<file path="src/rtl/mips_mc_pkg.sv">
// Shared definitions for the multi-cycle MIPS controller: FSM states, ALU
// operation codes (also used by the ALU), opcode/funct values, datapath mux
// encodings and the per-state Moore control word.
package mips_mc_pkg;

    typedef enum logic [3:0] {
        ST_IDLE,
        ST_FETCH,
        ST_DECODE,
        ST_MEM_ADDR,
        ST_MEM_RD,
        ST_MEM_WB,
        ST_MEM_WR,
        ST_R_EXEC,
        ST_R_WB,
        ST_I_EXEC,
        ST_I_WB,
        ST_BRANCH,
        ST_JUMP,
        ST_TRAP
    } state_t;

    // ALU operation codes
    localparam logic [2:0] ALU_ADD  = 3'b000;
    localparam logic [2:0] ALU_SUB  = 3'b001;
    localparam logic [2:0] ALU_AND  = 3'b010;
    localparam logic [2:0] ALU_OR   = 3'b011;
    localparam logic [2:0] ALU_SLT  = 3'b100;
    localparam logic [2:0] ALU_SHR2 = 3'b101;

    // Opcodes (IR[31:26])
    localparam logic [5:0] OP_RTYPE = 6'h00;
    localparam logic [5:0] OP_LW    = 6'h23;
    localparam logic [5:0] OP_SW    = 6'h2B;
    localparam logic [5:0] OP_ADDI  = 6'h08;
    localparam logic [5:0] OP_BEQ   = 6'h04;
    localparam logic [5:0] OP_J     = 6'h02;

    // R-type funct codes (IR[5:0])
    localparam logic [5:0] FN_ADD  = 6'h20;
    localparam logic [5:0] FN_SUB  = 6'h22;
    localparam logic [5:0] FN_AND  = 6'h24;
    localparam logic [5:0] FN_OR   = 6'h25;
    localparam logic [5:0] FN_SLT  = 6'h2A;
    localparam logic [5:0] FN_SHR2 = 6'h02;

    // ALU B-operand mux
    localparam logic [1:0] SRCB_REG    = 2'b00;
    localparam logic [1:0] SRCB_FOUR   = 2'b01;
    localparam logic [1:0] SRCB_IMM    = 2'b10;
    localparam logic [1:0] SRCB_IMM_SH = 2'b11;

    // PC source mux
    localparam logic [1:0] PCSRC_ALU    = 2'b00;
    localparam logic [1:0] PCSRC_ALUOUT = 2'b01;
    localparam logic [1:0] PCSRC_JUMP   = 2'b10;

    // Which kind of ALU operation the current state asks for
    typedef enum logic [1:0] {
        ACLS_ADD,
        ACLS_SUB,
        ACLS_FUNCT
    } alu_class_t;

    // Registered per-state control word; fetch/branch are qualified later
    // by mem_ready/zero, which are not known until the cycle itself.
    typedef struct packed {
        logic       mem_read;
        logic       mem_write;
        logic       iord;
        logic       fetch;
        logic       pc_write;
        logic       branch;
        logic [1:0] pc_src;
        logic       alu_src_a;
        logic [1:0] alu_src_b;
        logic       reg_write;
        logic       reg_dst;
        logic       mem_to_reg;
    } moore_t;

    function automatic moore_t moore_outputs(input state_t s);
        moore_t m;
        m = '0;
        case (s)
            ST_FETCH: begin
                m.mem_read  = 1'b1;
                m.fetch     = 1'b1;
                m.alu_src_b = SRCB_FOUR;
                m.pc_src    = PCSRC_ALU;
            end
            ST_DECODE:   m.alu_src_b = SRCB_IMM_SH;
            ST_MEM_ADDR: begin
                m.alu_src_a = 1'b1;
                m.alu_src_b = SRCB_IMM;
            end
            ST_MEM_RD: begin
                m.mem_read = 1'b1;
                m.iord     = 1'b1;
            end
            ST_MEM_WB: begin
                m.reg_write  = 1'b1;
                m.mem_to_reg = 1'b1;
            end
            ST_MEM_WR: begin
                m.mem_write = 1'b1;
                m.iord      = 1'b1;
            end
            ST_R_EXEC: begin
                m.alu_src_a = 1'b1;
                m.alu_src_b = SRCB_REG;
            end
            ST_R_WB: begin
                m.reg_write = 1'b1;
                m.reg_dst   = 1'b1;
            end
            ST_I_EXEC: begin
                m.alu_src_a = 1'b1;
                m.alu_src_b = SRCB_IMM;
            end
            ST_I_WB:     m.reg_write = 1'b1;
            ST_BRANCH: begin
                m.alu_src_a = 1'b1;
                m.alu_src_b = SRCB_REG;
                m.pc_src    = PCSRC_ALUOUT;
                m.branch    = 1'b1;
            end
            ST_JUMP: begin
                m.pc_write = 1'b1;
                m.pc_src   = PCSRC_JUMP;
            end
            default: m = '0;
        endcase
        return m;
    endfunction

    function automatic alu_class_t state_alu_class(input state_t s);
        alu_class_t c;
        c = ACLS_ADD;
        if (s == ST_R_EXEC) begin
            c = ACLS_FUNCT;
        end else if (s == ST_BRANCH) begin
            c = ACLS_SUB;
        end
        return c;
    endfunction

endpackage

</file>
<file path="src/rtl/mips_mc_alu_dec.sv">
// ALU operation decoder: maps the state's operation class and the R-type
// funct field onto the 3-bit ALU code, flagging unsupported funct values.
module mips_mc_alu_dec
    import mips_mc_pkg::*;
(
    input  alu_class_t  alu_cls,
    input  logic [5:0]  funct,
    output logic [2:0]  alu_op,
    output logic        funct_illegal
);

    // Unsupported funct falls back to ADD so the ALU never sees a junk code
    always_comb begin
        alu_op        = ALU_ADD;
        funct_illegal = 1'b0;
        case (alu_cls)
            ACLS_SUB:   alu_op = ALU_SUB;
            ACLS_FUNCT: begin
                case (funct)
                    FN_ADD:  alu_op = ALU_ADD;
                    FN_SUB:  alu_op = ALU_SUB;
                    FN_AND:  alu_op = ALU_AND;
                    FN_OR:   alu_op = ALU_OR;
                    FN_SLT:  alu_op = ALU_SLT;
                    FN_SHR2: alu_op = ALU_SHR2;
                    default: funct_illegal = 1'b1;
                endcase
            end
            default:    alu_op = ALU_ADD;
        endcase
    end

endmodule

</file>
<file path="src/rtl/mips_mc_controller.sv">
// Multi-cycle MIPS control FSM. Control word is registered from the next
// state; only ir_write/pc_write (qualified by mem_ready in FETCH) and
// pc_write_cond (qualified by zero in BRANCH) plus the funct-driven alu_op
// are combinational.
// Optional feature: define MC_ILLEGAL_TRAP_EN to send illegal opcode/funct
// to a sticky TRAP state with illegal=1; otherwise they act as a NOP.
module mips_mc_controller
    import mips_mc_pkg::*;
#(
    parameter int RESET_VEC_HOLD = 1
) (
    input  logic       clk,
    input  logic       rst_n,
    input  logic [5:0] opcode,
    input  logic [5:0] funct,
    input  logic       zero,
    input  logic       mem_ready,
    output logic       mem_read,
    output logic       mem_write,
    output logic       iord,
    output logic       ir_write,
    output logic       pc_write,
    output logic       pc_write_cond,
    output logic [1:0] pc_src,
    output logic       alu_src_a,
    output logic [1:0] alu_src_b,
    output logic [2:0] alu_op,
    output logic       reg_write,
    output logic       reg_dst,
    output logic       mem_to_reg,
    output logic       illegal
);

    localparam logic [3:0] HOLD_LAST = 4'(RESET_VEC_HOLD - 1);

`ifdef MC_ILLEGAL_TRAP_EN
    localparam state_t ILLEGAL_NEXT = ST_TRAP;
`else
    localparam state_t ILLEGAL_NEXT = ST_FETCH;
`endif

    state_t     state;
    state_t     next_state;
    moore_t     outs;
    logic [3:0] hold_cnt;
    logic       funct_illegal;

    mips_mc_alu_dec u_alu_dec (
        .alu_cls       (state_alu_class(state)),
        .funct         (funct),
        .alu_op        (alu_op),
        .funct_illegal (funct_illegal)
    );

    // Next-state selection; opcode/funct are only looked at in the states that decode them
    always_comb begin
        next_state = state;
        case (state)
            ST_IDLE:     next_state = (hold_cnt == HOLD_LAST) ? ST_FETCH : ST_IDLE;
            ST_FETCH:    next_state = mem_ready ? ST_DECODE : ST_FETCH;
            ST_DECODE: begin
                case (opcode)
                    OP_RTYPE:     next_state = ST_R_EXEC;
                    OP_LW, OP_SW: next_state = ST_MEM_ADDR;
                    OP_ADDI:      next_state = ST_I_EXEC;
                    OP_BEQ:       next_state = ST_BRANCH;
                    OP_J:         next_state = ST_JUMP;
                    default:      next_state = ILLEGAL_NEXT;
                endcase
            end
            ST_MEM_ADDR: next_state = (opcode == OP_LW) ? ST_MEM_RD : ST_MEM_WR;
            ST_MEM_RD:   next_state = mem_ready ? ST_MEM_WB : ST_MEM_RD;
            ST_MEM_WB:   next_state = ST_FETCH;
            ST_MEM_WR:   next_state = mem_ready ? ST_FETCH : ST_MEM_WR;
            ST_R_EXEC:   next_state = funct_illegal ? ILLEGAL_NEXT : ST_R_WB;
            ST_R_WB:     next_state = ST_FETCH;
            ST_I_EXEC:   next_state = ST_I_WB;
            ST_I_WB:     next_state = ST_FETCH;
            ST_BRANCH:   next_state = ST_FETCH;
            ST_JUMP:     next_state = ST_FETCH;
            ST_TRAP:     next_state = ST_TRAP;
            default:     next_state = ST_IDLE;
        endcase
    end

    // State, reset hold counter and registered control word
    always_ff @(posedge clk or negedge rst_n) begin
        if (!rst_n) begin
            state    <= ST_IDLE;
            outs     <= '0;
            hold_cnt <= '0;
        end else begin
            state <= next_state;
            outs  <= moore_outputs(next_state);
            if (state == ST_IDLE && next_state == ST_IDLE) begin
                hold_cnt <= hold_cnt + 4'd1;
            end
        end
    end

`ifdef MC_ILLEGAL_TRAP_EN
    logic illegal_q;

    // Sticky illegal flag, set on entry to TRAP and only cleared by reset
    always_ff @(posedge clk or negedge rst_n) begin
        if (!rst_n) begin
            illegal_q <= 1'b0;
        end else begin
            illegal_q <= (next_state == ST_TRAP);
        end
    end

    assign illegal = illegal_q;
`else
    assign illegal = 1'b0;
`endif

    assign mem_read      = outs.mem_read;
    assign mem_write     = outs.mem_write;
    assign iord          = outs.iord;
    assign ir_write      = outs.fetch & mem_ready;
    assign pc_write      = outs.pc_write | (outs.fetch & mem_ready);
    assign pc_write_cond = outs.branch & zero;
    assign pc_src        = outs.pc_src;
    assign alu_src_a     = outs.alu_src_a;
    assign alu_src_b     = outs.alu_src_b;
    assign reg_write     = outs.reg_write;
    assign reg_dst       = outs.reg_dst;
    assign mem_to_reg    = outs.mem_to_reg;

endmodule

</file>
<file path="config.mk">
export PLATFORM = ihp-sg13g2
export DESIGN_NAME = mips_mc_controller
export DESIGN_NICKNAME = d
export VERILOG_FILES = /design/src/rtl/mips_mc_pkg.sv /design/src/rtl/mips_mc_alu_dec.sv /design/src/rtl/mips_mc_controller.sv
export SDC_FILE = /design/constraint.sdc
export NUM_CORES = 1
export LEC_CHECK = 0
export ABC_AREA = 1
export BUFFER_PORTS_ARGS = -buffer_cell sg13g2_buf_2
export CORE_UTILIZATION = 53
export CTS_CLUSTER_DIAMETER = 100
export DETAILED_ROUTE_END_ITERATION = 10
export PLACE_DENSITY = 0.82
export SYNTH_ARGS = -nofsm -noshare
export SYNTH_HDL_FRONTEND = slang
export SYNTH_SLANG_ARGS = --single-unit
</file>
<file path="constraint.sdc">
create_clock -name clk -period 1.42 [get_ports clk]
set_input_delay 0.213 -clock clk [delete_from_list [all_inputs] [get_ports clk]]
set_output_delay 0.213 -clock clk [all_outputs]
set_load 0.01 [all_outputs]
</file>
==> results of run 1 <==
layer usage:
layer,part of all wire [%],up-vias
Metal2,62,458
Metal4,2.6,0
Metal1,-,604
Metal5,0,-
Metal3,35,24
area by class of cell:
class / instances / share of cell area (%)
tie cells: 1 / 0.284
multi-input cells: 113 / 40.0
repair buffers: 39 / 13.7
inverters: 25 / 5.83
clock buffers: 5 / 1.78
flip-flops and latches: 20 / 38.4
path summary, 6_finish.rpt:
| path | start | endpoint | slack [ns] | cells after the start |
|---|---|---|---|---|
| setup / recovery | state[0] | hold_cnt[0] | 0.12 | 11 |
| hold / removal | mem_ready | mem_to_reg | 0.22 | 3 |
| setup reg to reg | state[0] | hold_cnt[0] | 0.12 | 11 |
| hold reg to reg | hold_cnt[0] | hold_cnt[0] | 0.30 | 1 |
| max in group asynchronous | rst_n | reg_dst | 0.90 | 2 |
| min in group asynchronous | rst_n | mem_read | 0.23 | 1 |
power by group through the flow:
stage	registers [uW]	clock network (uW)	logic, uW
finish	1060	183	652
global placement	1070	0	603
global route	1070	211	734
CTS	1060	186	625
floorplan	1080	0	432
detailed placement	1070	0	621
worst max-delay path, cell delays in order (launching register included):
cell,delay [ns]
dfrbpq_1,0.24
nor2_1,0.10
nand2_1,0.07
inv_1,0.05
nand2_2,0.04
nand2_1,0.06
nor2_1,0.06
nand3_1,0.10
nor2_2,0.16
nand3_1,0.12
buf_4,0.10
xnor2_1,0.09
timing repair:
| item | CTS | global route |
|---|---|---|
| setup buffers | 0 | 2 |
| setup endpoints to repair | 0 | 5 |
| endpoints found under the hold margin | 0 | 0 |
per-stage QoR:
step | hold slack [ns] | utilization [%] | total power, uW
2_1_floorplan | 0.271 | - | 1510
3_3_place_gp | 0.282 | 64.3 | 1670
3_5_place_dp | 0.292 | 64.3 | 1700
4_1_cts | 0.213 | 65.5 | 1870
5_1_grt | 0.211 | 66.1 | 2020
6_report | 0.224 | 66.1 | 1900
cells by family (layout without fill, tap and decap cells):
logic type      Yosys count  in the layout  synth area share, %
compound gates            4              4                 1.74
buf+inv                  30             69                 8.44
flops                    20             20                 44.7
simple gates            105            105                 42.2
other cells               1              1                0.331
xor+xnor                  4              4                 2.65
Yosys cell counts:
cell      count
nand2_1      33
inv_1        22
dfrbpq_1     20
nor2_1       19
nand3_1      17
nor2_2        6
buf_1         5
nand2_2       5
nor3_1        5
and2_1        4
nor3_2        4
nand4_1       3
nor2b_1       3
xnor2_1       3
a21oi_1       2
inv_4         2
nand2b_1      2
a22oi_1       1
and3_1        1
inv_2         1
nand3b_1      1
nor2b_2       1
nor4_1        1
o21ai_1       1
tielo         1
xor2_1        1
==> results.py, run 1 <==
metrics = {
    "sta": {
        "min_period_ns": 1.30,
        "fmax_ghz": 0.770,
        "setup_viol": 0,
        "setup_ws_ns": 0.122,
        "fin_skew_ns": 0.00849,
        "tightestPinTransition_ns": 0.221,
        "drv_fanout": 0,
        "finalHoldViolCount": 0,
        "slew_violations": 0,
        "max_slew_margin_pct": 91.2,
        "fin_setup_tns_ns": 0,
        "period_share_pct": 91.4,
    },
    "grt": {
        "grt_pass1_vias": 1111,
        "grt_pass1_wl_microns": 6650,
        "grt-ovfl-total": 0,
        "use_metal3_pct": 8.09,
        "grt-busiest-layer": "Metal2",
        "antenna_found_initial": 0,
        "grt_max_degree": 9,
        "grt_use_metal2_pct": 18.3,
        "grt_usage_pct": 6.26,
        "use_metal4_pct": 0,
    },
    "yosys": {
        "synthCells": 164,
        "ys_types": 26,
        "synth_fp_nets": 180,
        "ys_ff_latch": 20,
        "synth_top_area_cell": "dfrbpq_1",
        "yosys_warnings": 1,
        "synth_top_area_share_pct": 44.7,
        "synthTopCellsByArea": "dfrbpq_1 (45%), nand2_1 (11%), nand3_1 (7.0%), nor2_1 (6.3%), inv_1 (5.5%)",
        "seq_area_frac_synth_pct": 44.7,
        "syn_area_sq_mm": 0.00219,
        "avgSynthCellArea_sq_um": 13.4,
    },
    "routing": {
        "ant_nets": 0,
        "drtIter0Drc": 76,
        "wl_metal4_microns": 105,
        "drc": 0,
        "routed-via-count": 1086,
        "via_per_inst": 5.35,
        "wl_metal3_microns": 1420,
        "wl_microns": 4020,
        "drt_pass1_iterations": 4,
        "wirelength_metal2_microns": 2490,
        "post_drt_wl_per_cell_microns": 19.8,
    },
    "die": {
        "io_pins": 34,
        "dieArea_sq_mm": 0.00987,
        "die_x_microns": 99.3,
        "tapCellCount": 0,
        "initial_core_util_pct": 56.8,
        "design.core.area_sq_mm": 0.00386,
        "rows": 16,
        "chipHeight_microns": 99.3,
    },
    "power": {
        "power.switching_uw": 556,
        "power_frac_seq_pct": 56.0,
        "pwr-share-clk_pct": 9.6,
        "p_leak_uw": 0.0939,
        "internal_power_uw": 1340,
        "power-per-cell-area_mw_per_mm2": 743,
        "switching_share_pct": 29.3,
        "p_comb_share_pct": 34.4,
        "ir_drop_mv": 5.57,
    },
    "clocking": {
        "cts_sinks": 20,
        "cts_made_buffers": 5,
        "clockRootBuffer": "buf_2",
        "cts_buffer_depth": 2,
        "cts-htree-levels": 2,
        "clk_latency_ns": 0.19,
        "cts_hold_buffers": 0,
        "ctsResizeCount": 0,
        "path_clk_slew_ns": 0.06,
        "cts_tree": "built",
    },
    "run": {
        "maxCapViolations": 0,
    },
    "place": {
        "dpl_cell_area_sq_mm": 0.00248,
        "detailed_place_hpwl_microns": 3370,
        "io_buffer_count": 32,
        "dp_cells": 196,
        "gp_congestion": 0.464,
        "post-place-ws_ns": 0.0995,
    },
    "cells_and_area": {
        "area_growth_pct": 16.4,
        "largestRegisters": "hold_cnt x4, state x4",
        "fill_cells": 213,
        "final_area_sq_mm": 0.00255,
        "antenna_cells": 0,
        "final_common_cell": "buf_2",
        "final-seq-area_sq_um": 980,
        "multi_input_area_sq_mm": 0.00102,
        "most-common-layout-cells": "buf_2 (38), nand2_1 (33), inv_1 (22)",
        "drive_gt1_share_pct": 28.6,
        "final_net_count": 221,
        "final_cells": 203,
    },
    "run_status": {
        "status": "complete, no violations",
    },
    "setup_path": {
        "cp-start-kind": "register",
        "end_kind": "register",
        "worstPathRequired_ns": 1.50,
        "path_class": "reg -> reg",
        "cp_max_fo": 7,
        "crit_arrival_ns": 1.38,
    },
    "hold_path": {
        "worstHoldPathType": "in -> reg",
    },
}
(Power assumes the default switching activity.)
==> run 2, diff against run 1 <==
--- a/config.mk
+++ b/config.mk
@@ -7,10 +7,11 @@
 export LEC_CHECK = 0
 export ABC_AREA = 1
 export BUFFER_PORTS_ARGS = -buffer_cell sg13g2_buf_2
-export CORE_UTILIZATION = 53
+export CORE_UTILIZATION = 54
 export CTS_CLUSTER_DIAMETER = 100
 export DETAILED_ROUTE_END_ITERATION = 10
 export PLACE_DENSITY = 0.82
 export SYNTH_ARGS = -nofsm -noshare
 export SYNTH_HDL_FRONTEND = slang
+export SYNTH_HIERARCHICAL = 1
 export SYNTH_SLANG_ARGS = --single-unit
==> run 2 against run 1 <==
Compared with the run above:
- sequential cell count unchanged
- clock skew grew 0.0028 ns
- synthesized cell count is 15% higher
- power is 18% higher
- first-iteration DRC count grew 76%
- sequential share of layout area decreased by 4.7 points
- design area up 15%
- worst hold slack gained 0.045 ns
- synthesized area up 9.3%
- via count rose by 32%
- combinational power grew 45%
==> results.py, run 2 <==
metrics = {
    "place": {
        "gp_congestion": 0.490,
        "detailed_place_hpwl_microns": 3960,
        "post-place-ws_ns": -0.0237,
        "io_buffer_count": 32,
    },
    "clocking": {
        "cts_sinks": 20,
        "cts_tree": "built",
        "clockRootBuffer": "buf_2",
        "path_clk_slew_ns": 0.07,
        "clk_latency_ns": 0.19,
        "cts_buffer_depth": 2,
        "cts-htree-levels": 2,
        "cts_made_buffers": 5,
    },
    "cells_and_area": {
        "largestRegisters": "hold_cnt x4, state x4",
        "drive_gt1_share_pct": 36.2,
        "final_common_cell": "nand2_1",
        "antenna_cells": 0,
        "most-common-layout-cells": "nand2_1 (40), buf_2 (38), nor2_1 (22), buf_1 (22), dfrbpq_1 (17)",
        "area_growth_pct": 22.0,
        "fill_cells": 232,
        "final_net_count": 261,
    },
    "setup_path": {
        "cp-start-kind": "register",
        "regToRegSetupSlack_ns": 0.03,
        "r2r_cells": 15,
        "end_kind": "register",
        "cp_max_fo": 5,
        "crit_arrival_ns": 1.46,
        "path_class": "reg -> reg",
        "worstPathRequired_ns": 1.49,
    },
    "routing": {
        "ant_nets": 0,
        "drtIter0Drc": 134,
        "wl_metal4_microns": 335,
        "wl_metal3_microns": 1920,
        "drt_pass1_iterations": 4,
        "routed-via-count": 1430,
        "via_per_inst": 5.88,
        "drc": 0,
        "wirelength_metal2_microns": 3050,
        "post_drt_wl_per_cell_microns": 21.8,
        "wl_microns": 5300,
    },
    "yosys": {
        "synthTopCellsByArea": "dfrbpq_1 (41%), nand2_1 (14%), nor2_1 (7.9%), nand3_1 (4.9%), nor2_2 (4.1%)",
        "yosys_warnings": 4,
        "ys_ff_latch": 20,
        "synthCells": 189,
        "synth_common_cells": "nand2_1 (46), nor2_1 (26), dfrbpq_1 (20)",
        "synth_top_area_share_pct": 40.9,
        "synth_fp_nets": 205,
        "seq_area_frac_synth_pct": 40.9,
        "synth_top_flop_cell": "dfrbpq_1",
        "syn_area_sq_mm": 0.00240,
        "ys_types": 24,
        "synth_most_common_cell": "nand2_1",
        "avgSynthCellArea_sq_um": 12.7,
        "synth_top_area_cell": "dfrbpq_1",
    },
    "die": {
        "tapCellCount": 0,
        "chipHeight_microns": 102,
        "rows": 17,
        "dieArea_sq_mm": 0.0103,
        "initial_core_util_pct": 56.3,
        "design.core.area_sq_mm": 0.00426,
        "io_pins": 34,
        "die_x_microns": 102,
    },
    "grt": {
        "grt_pass1_wl_microns": 7650,
        "antenna_found_initial": 0,
        "grt-ovfl-total": 0,
        "grt_max_degree": 9,
        "grt_usage_pct": 6.58,
        "grt_pass1_vias": 1244,
    },
    "sta": {
        "max_slew_margin_pct": 90.6,
        "setup_viol": 0,
        "fmax_ghz": 0.720,
        "finalHoldViolCount": 0,
        "setup_ws_ns": 0.0304,
        "min_period_ns": 1.39,
        "slew_violations": 0,
        "hold_ws_ns": 0.269,
        "drv_fanout": 0,
        "fin_skew_ns": 0.0113,
        "period_share_pct": 97.9,
        "tightestPinTransition_ns": 0.237,
    },
    "hold_path": {
        "worstHoldPathType": "in -> async",
    },
    "run_status": {
        "status": "complete, no violations",
    },
    "power": {
        "power.switching_uw": 770,
        "p_comb_share_pct": 42.4,
        "power-per-cell-area_mw_per_mm2": 765,
        "p_leak_uw": 0.0958,
        "power_frac_seq_pct": 49.2,
        "internal_power_uw": 1470,
        "pwr-share-clk_pct": 8.4,
        "switching_share_pct": 34.4,
        "ir_drop_mv": 9.34,
    },
    "run": {
        "maxCapViolations": 0,
    },
}
run 2: area by class of cell:
type                    instances  area, sq um  share of cell area, %
multi-input cells             135         1240                   42.4
clock buffers                   5         45.4                   1.55
flip-flops and latches         20          985                   33.7
repair buffers                 55          459                   15.7
inverters                      27          187                   6.39
tie cells                       1         7.26                  0.248
run 2: per-layer routing:
layer   GRT usage (%)  vias up  part of all wire, %
Metal1              -      711                    -
Metal5              0        -                    0
Metal2           19.0      652                   58
Metal4              0        0                  6.3
Metal3           8.74       67                   36
run 2: cell families (layout without fill, tap and decap cells):
logic type | after synthesis | count (layout) | share of synthesized area, %
AOI/OAI and AO/OA | 2 | 2 | 0.757
xor gates and xnor gates | 3 | 3 | 1.82
DFF | 20 | 20 | 40.9
buffers and inverters | 33 | 87 | 9.46
other | 1 | 1 | 0.303
and+or+nand+nor | 130 | 130 | 46.8
run 2: final timing paths:
check,from,endpoint
min in group clk,mem_ready,mem_to_reg
hold reg to reg,hold_cnt[1],hold_cnt[1]
setup reg to reg,state[3],alu_src_b[0]
hold / removal,rst_n,hold_cnt[0]
setup / recovery,state[3],alu_src_b[0]
max in group asynchronous,rst_n,outs[10]
run 2: through the flow:
stage	util, %	std cells	setup TNS (ns)	cell area, sq um	total power [uW]
after detailed placement	63.3	223	-0.0651	2690	1920
after global routing	68.7	243	-0.401	2920	2370
after CTS	64.7	229	0	2750	2110
after floorplan	-	189	0	2400	1680
after global placement	63.3	223	0	2690	1880
final	68.7	243	0	2920	2240
run 2: power by group through the flow:
stage / combinational, uW / sequential [uW] / clock (uW)
after floorplan: 554 / 1120 / 0
after global placement: 783 / 1090 / 0
after detailed placement: 817 / 1100 / 0
after CTS: 826 / 1090 / 189
after global routing: 1050 / 1110 / 213
final: 948 / 1100 / 188
run 2: what timing repair did:
action | 4_1_cts | 5_1_grt
setup endpoints to repair | 6 | 13
gates resized for setup | 2 | 19
pin swaps | 1 | 13
cloned | 0 | 0
setup buffers | 1 | 14
hold buffers | 0 | 0
run 2: worst max-delay path, cell delays in order, from the launching register on:
cell      delay, ns
dfrbpq_2       0.21
inv_4          0.04
nand2_2        0.06
nor2_2         0.09
inv_2          0.06
nor2_2         0.07
nand3_1        0.10
nor2_2         0.09
inv_2          0.05
nand2_2        0.04
nand2_2        0.06
nor2_2         0.06
nand2_2        0.11
nor2_2         0.09
nand2_2        0.08
nand2b_1       0.05
==> run 3, diff against run 2 <==
--- a/config.mk
+++ b/config.mk
@@ -7,10 +7,10 @@
 export LEC_CHECK = 0
 export ABC_AREA = 1
 export BUFFER_PORTS_ARGS = -buffer_cell sg13g2_buf_2
-export CORE_UTILIZATION = 54
+export CORE_UTILIZATION = 40
 export CTS_CLUSTER_DIAMETER = 100
 export DETAILED_ROUTE_END_ITERATION = 10
-export PLACE_DENSITY = 0.82
+export PLACE_DENSITY = 0.64
 export SYNTH_ARGS = -nofsm -noshare
 export SYNTH_HDL_FRONTEND = slang
 export SYNTH_HIERARCHICAL = 1
==> run 3 against run 2 <==
Compared with the run above:
- utilization shrank 19 points
- first-iteration DRC count shrank 75%
- critical path depth grew 1
- sequential cell count is the same
- critical endpoint is now alu_src_b[1]
==> results.py, run 3 (same netlist as run 2, synthesis figures left out) <==
metrics = {
    "routing": {
        "drt_pass1_iterations": 4,
        "drtIter0Drc": 34,
        "drc": 0,
        "ant_nets": 0,
        "via_per_inst": 4.88,
        "routed-via-count": 1167,
        "post_drt_wl_per_cell_microns": 16.8,
        "wl_microns": 4020,
    },
    "setup_path": {
        "path_class": "reg -> reg",
        "crit_arrival_ns": 1.37,
        "slowest_delay_ns": 0.19,
        "regToRegSetupSlack_ns": 0.12,
        "critPathSlowestCell": "dfrbpq_2",
        "end_kind": "register",
        "cp-start-kind": "register",
        "worstPathRequired_ns": 1.49,
        "path_cells": "inv_2, nand2_2, nor2_2, inv_2, nor2_2, nand3_1, nor2_2, inv_2, nand2_2, nand2_2, nor2_2, nand2_2, buf_2, nor3_2, nor2_1, nand2_1",
        "cp_top_family": "simple AND/OR/NAND/NOR gates",
        "cp_max_fo": 4,
        "crit_buf_inv": 4,
    },
    "sta": {
        "fin_setup_tns_ns": 0,
        "fmax_ghz": 0.770,
        "setup_ws_ns": 0.121,
        "hold_ws_ns": 0.263,
        "finalHoldViolCount": 0,
        "drv_fanout": 0,
        "setup_viol": 0,
        "slew_violations": 0,
        "fin_skew_ns": 0.00250,
        "tightestPinTransition_ns": 0.190,
        "max_slew_margin_pct": 92.4,
        "period_share_pct": 91.5,
        "min_period_ns": 1.30,
        "rsz0062_at_grt": "true",
    },
    "clocking": {
        "clockRootBuffer": "buf_4",
        "cts_made_buffers": 5,
        "cts-htree-levels": 2,
        "path_clk_slew_ns": 0.04,
        "clk_latency_ns": 0.18,
        "cts_sinks": 20,
        "cts_hold_buffers": 0,
        "cts_buffer_depth": 2,
        "cts_tree": "built",
    },
    "die": {
        "rows": 20,
        "design.core.area_sq_mm": 0.00581,
        "dieArea_sq_mm": 0.0126,
        "tapCellCount": 0,
        "io_pins": 34,
        "chipHeight_microns": 112,
        "initial_core_util_pct": 41.3,
        "die_x_microns": 112,
    },
    "grt": {
        "antenna_found_initial": 0,
        "grt_pass1_wl_microns": 6620,
        "grt_max_degree": 9,
        "grt_usage_pct": 4.71,
        "grt_pass1_vias": 1259,
        "grt-ovfl-total": 0,
    },
    "cells_and_area": {
        "utilization_pct": 50.1,
        "antenna_cells": 0,
        "final_common_cell": "nand2_1",
        "drive_gt1_share_pct": 36.4,
        "most-common-layout-cells": "nand2_1 (41), buf_2 (34), nor2_1 (23)",
        "largestRegisters": "hold_cnt x4, state x4",
        "final_net_count": 257,
        "area_growth_pct": 21.4,
        "fill_cells": 368,
        "final_cells": 239,
    },
    "run_status": {
        "status": "complete, no violations",
    },
    "place": {
        "detailed_place_hpwl_microns": 3400,
        "dp_cells": 229,
        "io_buffer_count": 32,
        "post-place-ws_ns": 0.0461,
        "gp_congestion": 0.467,
    },
    "power": {
        "power-per-cell-area_mw_per_mm2": 756,
        "p_leak_uw": 0.191,
        "ir_drop_mv": 6.92,
    },
    "run": {
        "maxCapViolations": 0,
    },
    "hold_path": {
        "worstHoldPathType": "in -> async",
    },
}
-- run 3: cell types whose count changed in the layout (fill, tap and decap cells not counted) --
cell     before  now
buf_1        22   17
buf_2        38   34
buf_4         0    5
inv_2        10   12
inv_4         4    2
nand2_1      40   41
nand2_2      12   11
nor2_1       22   23
nor2_2       13   12
-- run 3: final timing paths --
| path | end | depth (start not counted) | startpoint |
|---|---|---|---|
| worst max-delay path | alu_src_b[1] | 16 | state[3] |
| worst min-delay path | pc_src[0] | 1 | rst_n |
| worst max register to register | alu_src_b[1] | 16 | state[3] |
| worst min register to register | hold_cnt[1] | 2 | hold_cnt[1] |
| max in group asynchronous | pc_src[1] | 2 | rst_n |
| min in group clk | mem_to_reg | 3 | mem_ready |
-- run 3: report_power, final --
part,switching (uW),internal (uW),total (uW)
Combinational,518,349,867
Sequential,53.4,1040,1100
Clock,109,129,238
-- run 3: layout make-up --
cell class	instances	area, sq um	share of cell area, %
multi-input combinational	135	1230	42.4
sequential	20	985	33.9
timing repair buffer	51	432	14.8
inverter	27	180	6.17
clock buffer	5	72.6	2.49
tie	1	7.26	0.249
-- run 3: what timing repair did --
item / in CTS / in global routing
endpoints found under the setup margin: 0 / 12
resized for setup: 0 / 18
setup buffers: 0 / 5
hold endpoints to repair: 0 / 0
-- run 3: routing by layer --
layer / part of all wire [%] / GRT usage, % / wire length (microns) / up-vias
Metal1: - / - / - / 696
Metal2: 60 / 12.1 / 2400 / 462
Metal3: 40 / 7.34 / 1600 / 9
Metal4: 0.50 / 0 / 20 / 0
Metal5: 0 / 0 / 0 / -
-- run 3: metrics by stage --
| step | instance area (sq um) | total power (uW) |
|---|---|---|
| after floorplan | 2400 | 1680 |
| after global placement | 2740 | 1930 |
| after detailed placement | 2740 | 1920 |
| after CTS | 2810 | 2160 |
| after global routing | 2910 | 2380 |
| final | 2910 | 2200 |
